**config.mk**
```make
export PLATFORM = asap7
export DESIGN_NAME = mem_access_ctrl
export DESIGN_NICKNAME = d
export VERILOG_FILES = /design/src/rtl/mem_access_ctrl.sv
export SDC_FILE = /design/constraint.sdc
export NUM_CORES = 1
export LEC_CHECK = 0
export BUFFER_PORTS_ARGS = -buffer_cell BUFx2_ASAP7_75t_R
export CAP_MARGIN = 10
export CORE_ASPECT_RATIO = 1.25
export CORE_MARGIN = 0.5
export CORE_UTILIZATION = 57
export CORNER = TC
export CTS_BUF_LIST = BUFx16f_ASAP7_75t_R
export CTS_CLUSTER_SIZE = 28
export DETAILED_ROUTE_END_ITERATION = 10
export GPL_TIMING_DRIVEN = 0
export PLACE_DENSITY = 0.89
export SYNTH_ARGS = -nofsm -noshare
export SYNTH_HDL_FRONTEND = slang
export SYNTH_SLANG_ARGS = --single-unit
```
**constraint.sdc**
```tcl
# times in ps, capacitances in fF
create_clock -name clk -period 460 [get_ports clk]
set_input_delay 92 -clock clk [delete_from_list [all_inputs] [get_ports clk]]
set_output_delay 92 -clock clk [all_outputs]
set_load 3 [all_outputs]
```
**src/rtl/mem_access_ctrl.sv**
```systemverilog
// -----------------------------------------------------------------------------
// mem_access_ctrl
//
// Host-side initiator for a 4-entry byte store. The store has a level-sensitive
// store strobe and a combinational read path on its address, so this block
// sequences every access into safely timed cycles:
//   - writes: address/data setup, STROBE_CYCLES of store high, HOLD_CYCLES of
//     address/data hold, then a one-cycle wr_done pulse in the last hold cycle;
//   - reads: one settle cycle, then the byte is offered on a valid/ready channel;
//   - dump: sweeps addresses 0..3 as four read beats, honouring backpressure.
// One command is in flight at a time. Every output is driven from a register.
//
// Ports
//   clk, rst        single clock, synchronous active-high reset
//   cmd_valid/ready host command handshake (ready only while idle)
//   cmd_write       1 = write, 0 = read
//   cmd_dump        1 = dump all four bytes (overrides cmd_write/cmd_addr)
//   cmd_addr/data   target address and write byte
//   rsp_valid/ready read-byte handshake
//   rsp_data/addr   read byte and the address it came from
//   rsp_last        final byte of a read or dump
//   wr_done         one-cycle pulse when a write sequence completes
//   mem_data/store/addr  pins to the memory
//   mem_q           memory read data (combinational on mem_addr)
// -----------------------------------------------------------------------------
module mem_access_ctrl #(
    parameter int unsigned STROBE_CYCLES = 1,
    parameter int unsigned HOLD_CYCLES   = 1
) (
    input  logic       clk,
    input  logic       rst,
    input  logic       cmd_valid,
    output logic       cmd_ready,
    input  logic       cmd_write,
    input  logic       cmd_dump,
    input  logic [1:0] cmd_addr,
    input  logic [7:0] cmd_data,
    output logic       rsp_valid,
    input  logic       rsp_ready,
    output logic [7:0] rsp_data,
    output logic [1:0] rsp_addr,
    output logic       rsp_last,
    output logic       wr_done,
    output logic [7:0] mem_data,
    output logic       mem_store,
    output logic [1:0] mem_addr,
    input  logic [7:0] mem_q
);

    typedef enum logic [2:0] {
        ST_IDLE     = 3'd0,
        ST_W_SETUP  = 3'd1,
        ST_W_STROBE = 3'd2,
        ST_W_HOLD   = 3'd3,
        ST_R_SETTLE = 3'd4,
        ST_R_OUT    = 3'd5
    } state_t;

    // Counters hold "cycles remaining minus one" so a phase ends when they hit zero.
    localparam logic [3:0] STROBE_LOAD = 4'(STROBE_CYCLES - 32'd1);
    localparam logic [3:0] HOLD_LOAD   = 4'(HOLD_CYCLES - 32'd1);

    state_t     r_state;
    state_t     w_state_nxt;
    logic [3:0] r_cnt;
    logic [3:0] w_cnt_nxt;
    logic       r_dump;
    logic       w_dump_nxt;

    logic       r_cmd_ready;
    logic       r_mem_store;
    logic [1:0] r_mem_addr;
    logic [1:0] w_mem_addr_nxt;
    logic [7:0] r_mem_data;
    logic [7:0] w_mem_data_nxt;
    logic       r_wr_done;
    logic       r_rsp_valid;
    logic       w_rsp_valid_nxt;
    logic [7:0] r_rsp_data;
    logic [7:0] w_rsp_data_nxt;
    logic [1:0] r_rsp_addr;
    logic [1:0] w_rsp_addr_nxt;
    logic       r_rsp_last;
    logic       w_rsp_last_nxt;

    logic       w_accept;

    assign w_accept = cmd_valid & r_cmd_ready;

    // Next-state, counter and next-output-value decode.
    always_comb begin
        w_state_nxt     = r_state;
        w_cnt_nxt       = r_cnt;
        w_dump_nxt      = r_dump;
        w_mem_addr_nxt  = r_mem_addr;
        w_mem_data_nxt  = r_mem_data;
        w_rsp_valid_nxt = r_rsp_valid;
        w_rsp_data_nxt  = r_rsp_data;
        w_rsp_addr_nxt  = r_rsp_addr;
        w_rsp_last_nxt  = r_rsp_last;

        case (r_state)
            ST_IDLE: begin
                if (w_accept) begin
                    w_cnt_nxt = 4'd0;
                    if (cmd_dump) begin
                        w_dump_nxt     = 1'b1;
                        w_mem_addr_nxt = 2'd0;
                        w_state_nxt    = ST_R_SETTLE;
                    end else if (cmd_write) begin
                        w_dump_nxt     = 1'b0;
                        w_mem_addr_nxt = cmd_addr;
                        w_mem_data_nxt = cmd_data;
                        w_state_nxt    = ST_W_SETUP;
                    end else begin
                        w_dump_nxt     = 1'b0;
                        w_mem_addr_nxt = cmd_addr;
                        w_state_nxt    = ST_R_SETTLE;
                    end
                end else begin
                    w_state_nxt = ST_IDLE;
                end
            end

            ST_W_SETUP: begin
                w_state_nxt = ST_W_STROBE;
                w_cnt_nxt   = STROBE_LOAD;
            end

            ST_W_STROBE: begin
                if (r_cnt == 4'd0) begin
                    w_state_nxt = ST_W_HOLD;
                    w_cnt_nxt   = HOLD_LOAD;
                end else begin
                    w_cnt_nxt = r_cnt - 4'd1;
                end
            end

            ST_W_HOLD: begin
                if (r_cnt == 4'd0) begin
                    w_state_nxt = ST_IDLE;
                    w_cnt_nxt   = 4'd0;
                end else begin
                    w_cnt_nxt = r_cnt - 4'd1;
                end
            end

            ST_R_SETTLE: begin
                // mem_q has had a full cycle to settle on r_mem_addr.
                w_rsp_data_nxt  = mem_q;
                w_rsp_addr_nxt  = r_mem_addr;
                w_rsp_last_nxt  = (~r_dump) | (r_mem_addr == 2'd3);
                w_rsp_valid_nxt = 1'b1;
                w_state_nxt     = ST_R_OUT;
                w_cnt_nxt       = 4'd0;
            end

            ST_R_OUT: begin
                if (rsp_ready) begin
                    w_rsp_valid_nxt = 1'b0;
                    w_cnt_nxt       = 4'd0;
                    if (r_dump && (r_rsp_addr != 2'd3)) begin
                        w_mem_addr_nxt = r_rsp_addr + 2'd1;
                        w_state_nxt    = ST_R_SETTLE;
                    end else begin
                        w_state_nxt = ST_IDLE;
                    end
                end else begin
                    w_state_nxt = ST_R_OUT;
                end
            end

            default: begin
                w_state_nxt     = ST_IDLE;
                w_cnt_nxt       = 4'd0;
                w_rsp_valid_nxt = 1'b0;
            end
        endcase
    end

    // State, counter and registered outputs; store/ready/done follow the next state.
    always_ff @(posedge clk) begin
        if (rst) begin
            r_state     <= ST_IDLE;
            r_cnt       <= 4'd0;
            r_dump      <= 1'b0;
            r_cmd_ready <= 1'b0;
            r_mem_store <= 1'b0;
            r_mem_addr  <= 2'd0;
            r_mem_data  <= 8'd0;
            r_wr_done   <= 1'b0;
            r_rsp_valid <= 1'b0;
            r_rsp_data  <= 8'd0;
            r_rsp_addr  <= 2'd0;
            r_rsp_last  <= 1'b0;
        end else begin
            r_state     <= w_state_nxt;
            r_cnt       <= w_cnt_nxt;
            r_dump      <= w_dump_nxt;
            r_cmd_ready <= (w_state_nxt == ST_IDLE);
            r_mem_store <= (w_state_nxt == ST_W_STROBE);
            r_mem_addr  <= w_mem_addr_nxt;
            r_mem_data  <= w_mem_data_nxt;
            r_wr_done   <= (w_state_nxt == ST_W_HOLD) && (w_cnt_nxt == 4'd0);
            r_rsp_valid <= w_rsp_valid_nxt;
            r_rsp_data  <= w_rsp_data_nxt;
            r_rsp_addr  <= w_rsp_addr_nxt;
            r_rsp_last  <= w_rsp_last_nxt;
        end
    end

    assign cmd_ready = r_cmd_ready;
    assign mem_store = r_mem_store;
    assign mem_addr  = r_mem_addr;
    assign mem_data  = r_mem_data;
    assign wr_done   = r_wr_done;
    assign rsp_valid = r_rsp_valid;
    assign rsp_data  = r_rsp_data;
    assign rsp_addr  = r_rsp_addr;
    assign rsp_last  = r_rsp_last;

endmodule
```
==> run metrics, run 1 <==
nature of the critical path startpoint=flop; maximum vdd ir drop=5.52 mV; count of cells resized by post-cts repair=0; final hold violation count=0; first-pass GRT wire length=672 um; average vias per placed instance=5.86; total gr overflow=0; post-route setup slack=199 ps; number of clock sinks=33; GPL Wtd Cong=0.535; top cell type's share of synthesized area=41.2%; Max H-tree Level=2; count of unresolved DRC violations after routing=0; class of the tightest hold or removal check=flop to flop; Max Cap Violations=0; type of destination of the critical path=flop; clock transition time at the flip-flop clock pins of the worst setup and hold paths=10 ps; utilization of the core after routing=75.6%; ratio of final minimum period to clock period=56.8%; Global Route Usage Sum=9.81%; n_diodes=0; part of the Yosys area used for sequential elements=41.2%; x dimension of the die=6.73 um; clock latency of the later-clocked register in the worst-skew pair=40 ps; number of placed I/O pins=49; maximum buffer depth of the clock tree=2; Leakage=30.4 nW; most frequent cell on the critical path=BUFx6f_ASAP7_75t_R; maximum fanout along the worst path=10; slew at the pin closest to its max-slew limit=52.3 ps; Net Count, Synth=207; aggregate negative setup slack=0 ps; number of optimization iterations in the first detailed-route pass=3; combined area of all synthesized cells=23.4 sq um; dominant cell type by area after synthesis=DFFHQNx1_ASAP7_75t_R; most frequent cells after synthesis=34 x INVx1_ASAP7_75t_R, 33 x DFFHQNx1_ASAP7_75t_R, 24 x OA211x2_ASAP7_75t_R, 16 x NAND2x1_ASAP7_75t_R, 11 x OR2x2_ASAP7_75t_R; Synth cell types=27; total of hold buffers inserted after clock tree synthesis=0; critical path data required time=487 ps; pre-CTS WS=169 ps; quantity of I/O buffers inserted on ports=47; number of warnings issued by yosys=1; post-DR wirelength/cell=1.39 um; die height=8.16 um; Final setup violation count=0; Starting Density=58.7%; power density of the placed cells=11900 nW/um^2; Net count, final=261; core region area=39.8 sq um; mean area per synthesized cell=0.128 sq um; total clock buffers created by CTS=5; fraction of final layout cells sized beyond drive strength 1=47.1%; clock tree from TritonCTS=done; flip-flop and latch count after synthesis=33; clock period minus worst slack=261 ps; Iter 0 DRT Violations=13; Critical Path, Cell by Cell=BUFx6f, NAND3x2, OR3x2, OR3x1, BUFx6f, BUFx12f, NAND2x1, OA211x2; residual antenna-violating net count after detailed routing=0; classification of the worst setup path=flop to flop; Root Buffer=BUFx16f_ASAP7_75t_R; unrepaired setup endpoints after global routing=false; cell type of the slowest stage on the worst timing path=DFFHQNx1_ASAP7_75t_R; final setup skew=2.23 ps; run status=finished clean; number of global-route vias before repair=1646; biggest area contributors in the synthesized netlist=DFFHQNx1_ASAP7_75t_R 41%, OA211x2_ASAP7_75t_R 12%, INVx1_ASAP7_75t_R 6.4%; Die ar.=54.9 sq um; Max Slew Vio Count=0; Slew Limit Headroom=83.6%; vias after detailed routing=1698; Largest stage delay, worst path=52 ps; achievable frequency=3830 MHz; Data arrival, critical path=288 ps; site row count=26; most used standard cell by instance count after synthesis=INVx1_ASAP7_75t_R; Mapped Cells=183; largest net degree at the start of global routing=11; ys async rst share=0%; area growth from synthesis to layout=28.8%; dominant synthesized flop cell=DFFHQNx1_ASAP7_75t_R; buffer count from post-CTS setup fixing=0; Routed WL=403 um; Final HPWL DP=303 um
==> where the power goes <==
group	internal, mW	total, mW	leakage (nW)	switching (mW)
Combinational	0.0568	0.120	20.4	0.0631
Sequential	0.115	0.124	7.30	0.00845
Clock	0.0766	0.114	2.71	0.0370
==> sequential cells by signal, indices dropped and copies added (netlist names) <==
| register | count |
|---|---|
| rsp_data | 8 |
| mem_store | 1 |
| rsp_valid | 1 |
| cmd_ready | 1 |
| mem_data | 8 |
| r_cnt | 4 |
| wr_done | 1 |
| r_state | 3 |
| rsp_addr | 2 |
| mem_addr | 2 |
| r_dump | 1 |
| rsp_last | 1 |
==> final cells by class <==
cell class	count	area, sq um
Tap cell	52	1.52
Inverter	34	1.49
Fill cell	215	9.71
Clock buffer	5	1.60
Buffer	10	1.21
Multi-Input combinational cell	106	11.1
Sequential cell	33	9.62
Timing Repair Buffer	47	3.43
Clock inverter	3	0.175
==> critical path: cells and delay by family, from the launching register on <==
family | cells | cell delay, ps
simple gates | 4 | 95
compound gates | 1 | 27
flops | 1 | 52
buf+inv | 3 | 70
==> cells by family (layout without fill, tap and decap cells) <==
kind of cell | Yosys count | after routing | synth area share [%]
buf+inv | 44 | 99 | 11.5
xor+xnor | 2 | 2 | 1.37
flops | 33 | 33 | 41.2
simple gates | 62 | 62 | 25.0
compound gates | 42 | 42 | 20.9
==> worst paths after layout <==
| kind | startpoint | to | slack, ps | cells after the start |
|---|---|---|---|---|
| max | r_state[1] | mem_data[6] | 199 | 8 |
| min | r_cnt[3] | r_cnt[3] | 63 | 1 |
| min reg2reg | r_cnt[3] | r_cnt[3] | 63 | 1 |
| max reg2reg | r_state[1] | mem_data[6] | 199 | 8 |
==> cells in the final DEF (no fill, tap or decap), types with 2 or more instances in the layout <==
cell and n:
DFFHQNx1_ASAP7_75t_R 33, AND2x2_ASAP7_75t_R 6, OR3x1_ASAP7_75t_R 6, BUFx6f_ASAP7_75t_R 4, AOI211x1_ASAP7_75t_R 2, AND3x1_ASAP7_75t_R 6
NOR2x1_ASAP7_75t_R 7, AOI21x1_ASAP7_75t_R 2, BUFx2_ASAP7_75t_R 52, OR4x1_ASAP7_75t_R 2, AND5x1_ASAP7_75t_R 2, NAND2x1_ASAP7_75t_R 16
AO21x1_ASAP7_75t_R 9, OA21x2_ASAP7_75t_R 2, OA211x2_ASAP7_75t_R 24, BUFx16f_ASAP7_75t_R 5, INVx1_ASAP7_75t_R 35, AND4x1_ASAP7_75t_R 3
OR2x2_ASAP7_75t_R 11
==> routing by layer <==
layer | GRT usage (%) | routed length [um]
M6 | 0 | 0
M2 | 21.1 | 149
M5 | 4.77 | 21
M3 | 18.3 | 188
M4 | 4.07 | 43
M7 | 0 | 0
==> through the flow <==
stage	instances	power (mW)	hold WS, ps	instance area, sq um
detailed placement	282	0.245	61.7	28.3
CTS	290	0.359	62.4	30.1
finish	290	0.357	63.0	30.1
global route	290	0.367	64.4	30.1
floorplan	183	0.220	58.3	23.4
global placement	282	0.245	62.1	28.3
Note: power is estimated with default switching activity, not from simulation.
==> inputs of run 2 (changes only) <==
CORE_UTILIZATION = 53   (was 57)
PLACE_DENSITY = 0.84   (was 0.89)
clock period = 270 ps   (was 460 ps; I/O delays follow)
==> run metrics, run 2 (synthesis gave the netlist of run 1 again) <==
run status=finished clean; aggregate negative setup slack=0 ps (unchanged); M4 WL post-DR=32 um (-26%); worst-case hold slack=45.2 ps (-17.8 ps); leading cell type in the layout, fill and taps excluded=BUFx2_ASAP7_75t_R; M3 wire length=196 um (+4.3%); utilization of the core after routing=70.1% (-5.5 points); maximum vdd ir drop=10.5 mV (+91%); slew at the pin closest to its max-slew limit=53.3 ps (+1.01 ps); buffer count from post-CTS setup fixing=0 (unchanged); Max Slew Vio Count=0 (unchanged); final setup skew=2.24 ps (+0.00362 ps); clock period minus worst slack=264 ps (+2.48 ps); critical path data required time=296 ps (-192 ps); Final HPWL DP=304 um (+0.26%); Worst R2R Start=r_state[1]; Global Route Usage Sum=9.24% (-0.57 points); finished layout cell area=30.1 sq um (about the same); Leakage=30.3 nW (-0.25%); end of the worst register-to-register path=mem_data[5]; unrepaired setup endpoints after global routing=false; post-layout instance count excluding filler cells=291 (+0.34%); maximum fanout along the worst path=10 (unchanged); site row count=27 (+3.8%); achievable frequency=3790 MHz (-0.94%); Root Buffer=BUFx16f_ASAP7_75t_R; vias after detailed routing=1720 (+1.3%); number of placed instances with taps included=284 (+0.71%); maximum buffer depth of the clock tree=2 (unchanged); core region area=42.9 sq um (+7.8%); post-DR wirelength/cell=1.40 um (+0.65%); clock transition time at the flip-flop clock pins of the worst setup and hold paths=9 ps (about the same); post-route setup slack=6.43 ps (-192 ps); count of unresolved DRC violations after routing=0 (unchanged); ratio of final minimum period to clock period=97.6% (+41 points); Hold Crit Start=rst; first-pass GRT wire length=674 um (+0.30%); clock latency of the later-clocked register in the worst-skew pair=39 ps (about the same); overall power consumption=0.603 mW (+69%); total of hold buffers inserted after clock tree synthesis=0 (unchanged); Starting Density=54.5% (-4.3 points); average vias per placed instance=5.91 (+0.95%); post-placement cell area=28.4 sq um (+0.21%); Data arrival, critical path=289 ps (about the same); type of destination of the critical path=flop; Die ar.=58.5 sq um (+6.5%); quantity of I/O buffers inserted on ports=47 (unchanged); class of the tightest hold or removal check=input pin to flop; routed length on M2=157 um (+5.4%); die height=8.42 um (+3.2%); nature of the critical path startpoint=flop; number of placed I/O pins=49 (unchanged); n_diodes=0 (unchanged); Routed WL=407 um (+0.99%); commonest cells after routing, fill and taps aside=52 x BUFx2_ASAP7_75t_R, 35 x INVx1_ASAP7_75t_R, 33 x DFFHQNx1_ASAP7_75t_R; Slew Limit Headroom=83.3% (-0.31 points); final hold violation count=0 (unchanged); worst hold path cell count=2 (+1); area growth from synthesis to layout=28.7% (about the same); pre-CTS WS=6.35 ps (-162 ps); end point of the worst hold path=r_cnt[1]; x dimension of the die=6.94 um (+3.2%); minimum setup slack among reg-to-reg paths=6 ps (-192 ps); clock tree from TritonCTS=done; power density of the placed cells=20100 nW/um^2 (+69%); fraction of final layout cells sized beyond drive strength 1=46.8% (-0.22 points); Max Cap Violations=0 (unchanged); total gr overflow=0 (unchanged); count of cells resized by post-cts repair=0 (unchanged); residual antenna-violating net count after detailed routing=0 (unchanged); classification of the worst setup path=flop to flop; length in cells of the worst reg-to-reg path=8 (unchanged); Net count, final=261 (unchanged); Iter 0 DRT Violations=31 (+18); number of optimization iterations in the first detailed-route pass=4 (+1); number of clock sinks=33 (unchanged); Max H-tree Level=2 (unchanged); total clock buffers created by CTS=5 (unchanged); GPL Wtd Cong=0.482 (-9.7%); largest net degree at the start of global routing=11 (unchanged); Final setup violation count=0 (unchanged); number of global-route vias before repair=1683 (+2.2%)
run 2: area by class of cell:
class,count,area (sq um)
buffer,10,1.21
clock buffer,5,1.60
clock inverter,2,0.102
fill,247,12.8
tap,54,1.57
multi-input combinational,106,11.1
inverter,34,1.49
timing repair buffer,47,3.43
sequential,33,9.62
run 2: power by group:
group	total, mW	switching (mW)	internal [mW]
Sequential	0.211	0.0144	0.196
Clock	0.188	0.0593	0.129
Combinational	0.204	0.107	0.0967
Total	0.603	0.181	0.422
run 2: critical path: stages (launching register included):
cell,delay (ps)
DFFHQNx1_ASAP7_75t_R,52
BUFx6f_ASAP7_75t_R,25
NAND3x2_ASAP7_75t_R,10
OR3x2_ASAP7_75t_R,41
OR3x1_ASAP7_75t_R,35
BUFx6f_ASAP7_75t_R,25
BUFx12f_ASAP7_75t_R,21
NAND2x1_ASAP7_75t_R,10
OA211x2_ASAP7_75t_R,27
run 2: routing by layer:
layer | vias to the layer above | share of wire [%] | GRT usage (%)
M1 | 712 | - | -
M2 | 900 | 39 | 18.5
M3 | 81 | 48 | 19.0
M4 | 27 | 7.9 | 3.89
M5 | 0 | 5.2 | 3.58
M6 | 0 | 0 | 0
M7 | - | 0 | 0
run 2: how the worst max path moves through the flow:
stage	startpoint	endpoint	slack, ps	cells past startpoint
floorplan	r_state[2]	mem_data[5]	14	8
global placement	r_state[2]	mem_data[6]	8	8
CTS	r_state[1]	mem_data[6]	7	8
global route	r_state[1]	mem_data[6]	2	8
detailed placement	r_state[2]	mem_data[6]	6	8
finish	r_state[1]	mem_data[5]	6	8
==> inputs of run 3 (changes only) <==
--- a/config.mk
+++ b/config.mk
@@ -7,2 +7,3 @@
 export LEC_CHECK = 0
+export ABC_AREA = 1
 export BUFFER_PORTS_ARGS = -buffer_cell BUFx2_ASAP7_75t_R
@@ -11,3 +12,3 @@
 export CORE_MARGIN = 0.5
-export CORE_UTILIZATION = 53
+export CORE_UTILIZATION = 54
 export CORNER = TC
==> constraint.sdc (replaced) <==
# times in ps, capacitances in fF
create_clock -name clk -period 270 [get_ports clk]
set_input_delay 27 -clock clk [delete_from_list [all_inputs] [get_ports clk]]
set_output_delay 27 -clock clk [all_outputs]
set_load 3 [all_outputs]
==> run metrics, run 3 <==
run status=finished clean; Synth cell types=28 (+3.7%); worst-case hold slack=12.1 ps (-33.1 ps); part of the Yosys area used for sequential elements=37.1% (-4.1 points); Leakage=32.2 nW (+6.0%); n_diodes=0 (unchanged); overall power consumption=0.640 mW (+6.1%); area growth from synthesis to layout=25.9%; count of unresolved DRC violations after routing=0 (unchanged); mean area per synthesized cell=0.122 sq um (-4.2%); Final HPWL DP=317 um (+4.1%); Worst R2R Start=r_state[0]; highest metal layer with signal wires=M5; length in cells of the worst reg-to-reg path=7 (-1); worst hold path cell count=2 (unchanged); M4 WL post-DR=25 um (-22%); maximum buffer depth of the clock tree=2 (unchanged); Max Cap Violations=0 (unchanged); clock transition time at the flip-flop clock pins of the worst setup and hold paths=9 ps (about the same); dominant synthesized flop cell=DFFHQNx1_ASAP7_75t_R; leading cell type in the layout, fill and taps excluded=BUFx2_ASAP7_75t_R; clock tree from TritonCTS=done; commonest cells after routing, fill and taps aside=50 x BUFx2_ASAP7_75t_R, 36 x INVx1_ASAP7_75t_R, 33 x DFFHQNx1_ASAP7_75t_R; number of optimization iterations in the first detailed-route pass=2 (-2); number of placed I/O pins=49 (unchanged); unrepaired setup endpoints after global routing=false; clock latency of the later-clocked register in the worst-skew pair=39 ps (about the same); nature of the critical path startpoint=flop; slew at the pin closest to its max-slew limit=88.3 ps (+35.0 ps); end point of the worst hold path=r_cnt[3]; routed length on M2=157 um (unchanged); count of cells resized by post-cts repair=0 (unchanged); achievable frequency=3960 MHz (+4.5%); post-DR wirelength/cell=1.30 um (-7.1%); top cell type's share of synthesized area=37.1% (-4.1 points); largest net degree at the start of global routing=11 (unchanged); dominant cell type by area after synthesis=DFFHQNx1_ASAP7_75t_R; flip-flop and latch count after synthesis=33 (unchanged); Routed WL=417 um (+2.5%); maximum vdd ir drop=4.81 mV (-54%); site row count=28 (+3.7%); number of warnings issued by yosys=1 (unchanged); end of the worst register-to-register path=cmd_ready; M3 wire length=211 um (+7.7%); Global Route Usage Sum=9.10% (-0.14 points); Data arrival, critical path=279 ps (-10 ps); residual antenna-violating net count after detailed routing=0 (unchanged); type of destination of the critical path=flop; ratio of final minimum period to clock period=93.4% (-4.2 points); number of placed instances with taps included=315 (+11%); Starting Density=55.8% (+1.3 points); combined area of all synthesized cells=26.0 sq um (+11%); maximum fanout along the worst path=10 (unchanged); fraction of final layout cells sized beyond drive strength 1=38.9% (-8.0 points); core region area=46.5 sq um (+8.5%); vias after detailed routing=1836 (+6.7%); number of global-route vias before repair=1798 (+6.8%); final setup skew=1.83 ps (-0.402 ps); classification of the worst setup path=flop to flop; Slew Limit Headroom=72.4% (-11 points); number of clock sinks=33 (unchanged); die height=8.75 um (+3.9%); biggest area contributors in the synthesized netlist=DFFHQNx1_ASAP7_75t_R 37%, OA21x2_ASAP7_75t_R 8.3%, NOR2x1_ASAP7_75t_R 8.1%; final hold violation count=0 (unchanged); Final setup violation count=0 (unchanged); Iter 0 DRT Violations=25 (-19%); critical path data required time=297 ps (about the same); Max Slew Vio Count=0 (unchanged); average vias per placed instance=5.72 (-3.2%); class of the tightest hold or removal check=input pin to flop; aggregate negative setup slack=0 ps (unchanged); most frequent cells after synthesis=36 x INVx1_ASAP7_75t_R, 33 x DFFHQNx1_ASAP7_75t_R, 24 x NOR2x1_ASAP7_75t_R, 21 x OA21x2_ASAP7_75t_R, 15 x NAND2x1_ASAP7_75t_R; Net Count, Synth=236 (+14%); x dimension of the die=7.20 um (+3.8%); Net count, final=290 (+11%); Root Buffer=BUFx16f_ASAP7_75t_R; clock period minus worst slack=252 ps (-11.3 ps); buffer count from post-CTS setup fixing=0 (unchanged); power density of the placed cells=19600 nW/um^2 (-2.3%); first-pass GRT wire length=717 um (+6.4%); GPL Wtd Cong=0.492 (+1.9%); post-layout instance count excluding filler cells=321 (+10%); total gr overflow=0 (unchanged); quantity of I/O buffers inserted on ports=47 (unchanged); ys async rst share=0% (unchanged); minimum setup slack among reg-to-reg paths=18 ps (+11 ps); most used standard cell by instance count after synthesis=INVx1_ASAP7_75t_R; Die ar.=63.0 sq um (+7.8%); total of hold buffers inserted after clock tree synthesis=0 (unchanged); Hold Crit Start=rst; Mapped Cells=212 (+16%); total clock buffers created by CTS=5 (unchanged); number of filler cells placed in the layout=274 (+11%); Max H-tree Level=2 (unchanged)
run 3: cell count changes after synthesis, sizes merged, moves of 3 or more:
| cell | delta |
|---|---|
| OA211 | -24 |
| NOR2 | +19 |
| OA21 | +19 |
| OR2 | -11 |
| INV | +8 |
| AOI21 | +7 |
| OAI21 | +6 |
| AO21 | +4 |
| NOR3 | +4 |
| AND3 | +3 |
| BUF | -3 |
run 3: cells by family (layout without fill, tap and decap cells):
kind of cell | count (synthesis) | after routing | share of synthesized area [%]
AOI/OAI and AO/OA | 51 | 51 | 20.6
xor gates and xnor gates | 3 | 3 | 1.85
buffers and inverters | 49 | 102 | 11.2
DFF | 33 | 33 | 37.1
and+or+nand+nor | 76 | 76 | 29.2
run 3: per-layer routing:
layer  up-vias  global-route usage (%)
M1         770                       -
M2         922                    19.5
M3         102                    18.0
M4          42                    2.87
M5           0                    4.15
M6           0                       0
M7           -                       0
run 3: worst max path at each step:
| stage | startpoint | to | cells after the start |
|---|---|---|---|
| finish | r_state[0] | cmd_ready | 7 |
| global route | r_state[0] | mem_store | 7 |
| CTS | r_state[0] | cmd_ready | 7 |
| detailed placement | r_state[0] | cmd_ready | 7 |
| global placement | r_state[0] | cmd_ready | 7 |
| floorplan | r_state[0] | cmd_ready | 7 |
run 3: through the flow:
stage               util, %  setup slack, ps  instance area [sq um]
floorplan                 -             32.3                   26.0
global placement       66.6             14.2                   31.0
detailed placement     66.6             12.2                   31.0
CTS                    70.2             17.8                   32.7
global route           70.2             8.37                   32.7
finish                 70.2             17.7                   32.7
run 3: where the power goes:
| part | internal (mW) | switching [mW] | total (mW) |
|---|---|---|---|
| combinational | 0.102 | 0.138 | 0.240 |
| sequential | 0.197 | 0.0165 | 0.213 |
| clock | 0.128 | 0.0583 | 0.187 |
run 3: worst max-delay path: stages, from the launching register on:
cell and delay (ps):
DFFHQNx1_ASAP7_75t_R 83, NAND2x2_ASAP7_75t_R 35, NOR2x2_ASAP7_75t_R 29, INVx5_ASAP7_75t_R 20, NAND2x2_ASAP7_75t_R 14, AOI21x1_ASAP7_75t_R 18
OAI21x1_ASAP7_75t_R 22, NOR2x1_ASAP7_75t_R 15
run 3: layout make-up:
cell class	count	area [sq um]	area share, %
Multi-Input combinational cell	130	13.4	41.1
Sequential cell	33	9.62	29.5
Timing Repair Buffer	47	3.43	10.5
Inverter	42	2.00	6.11
Tap cell	56	1.63	5.00
Clock buffer	5	1.60	4.91
Buffer	7	0.919	2.81
Clock inverter	1	0.0583	0.178
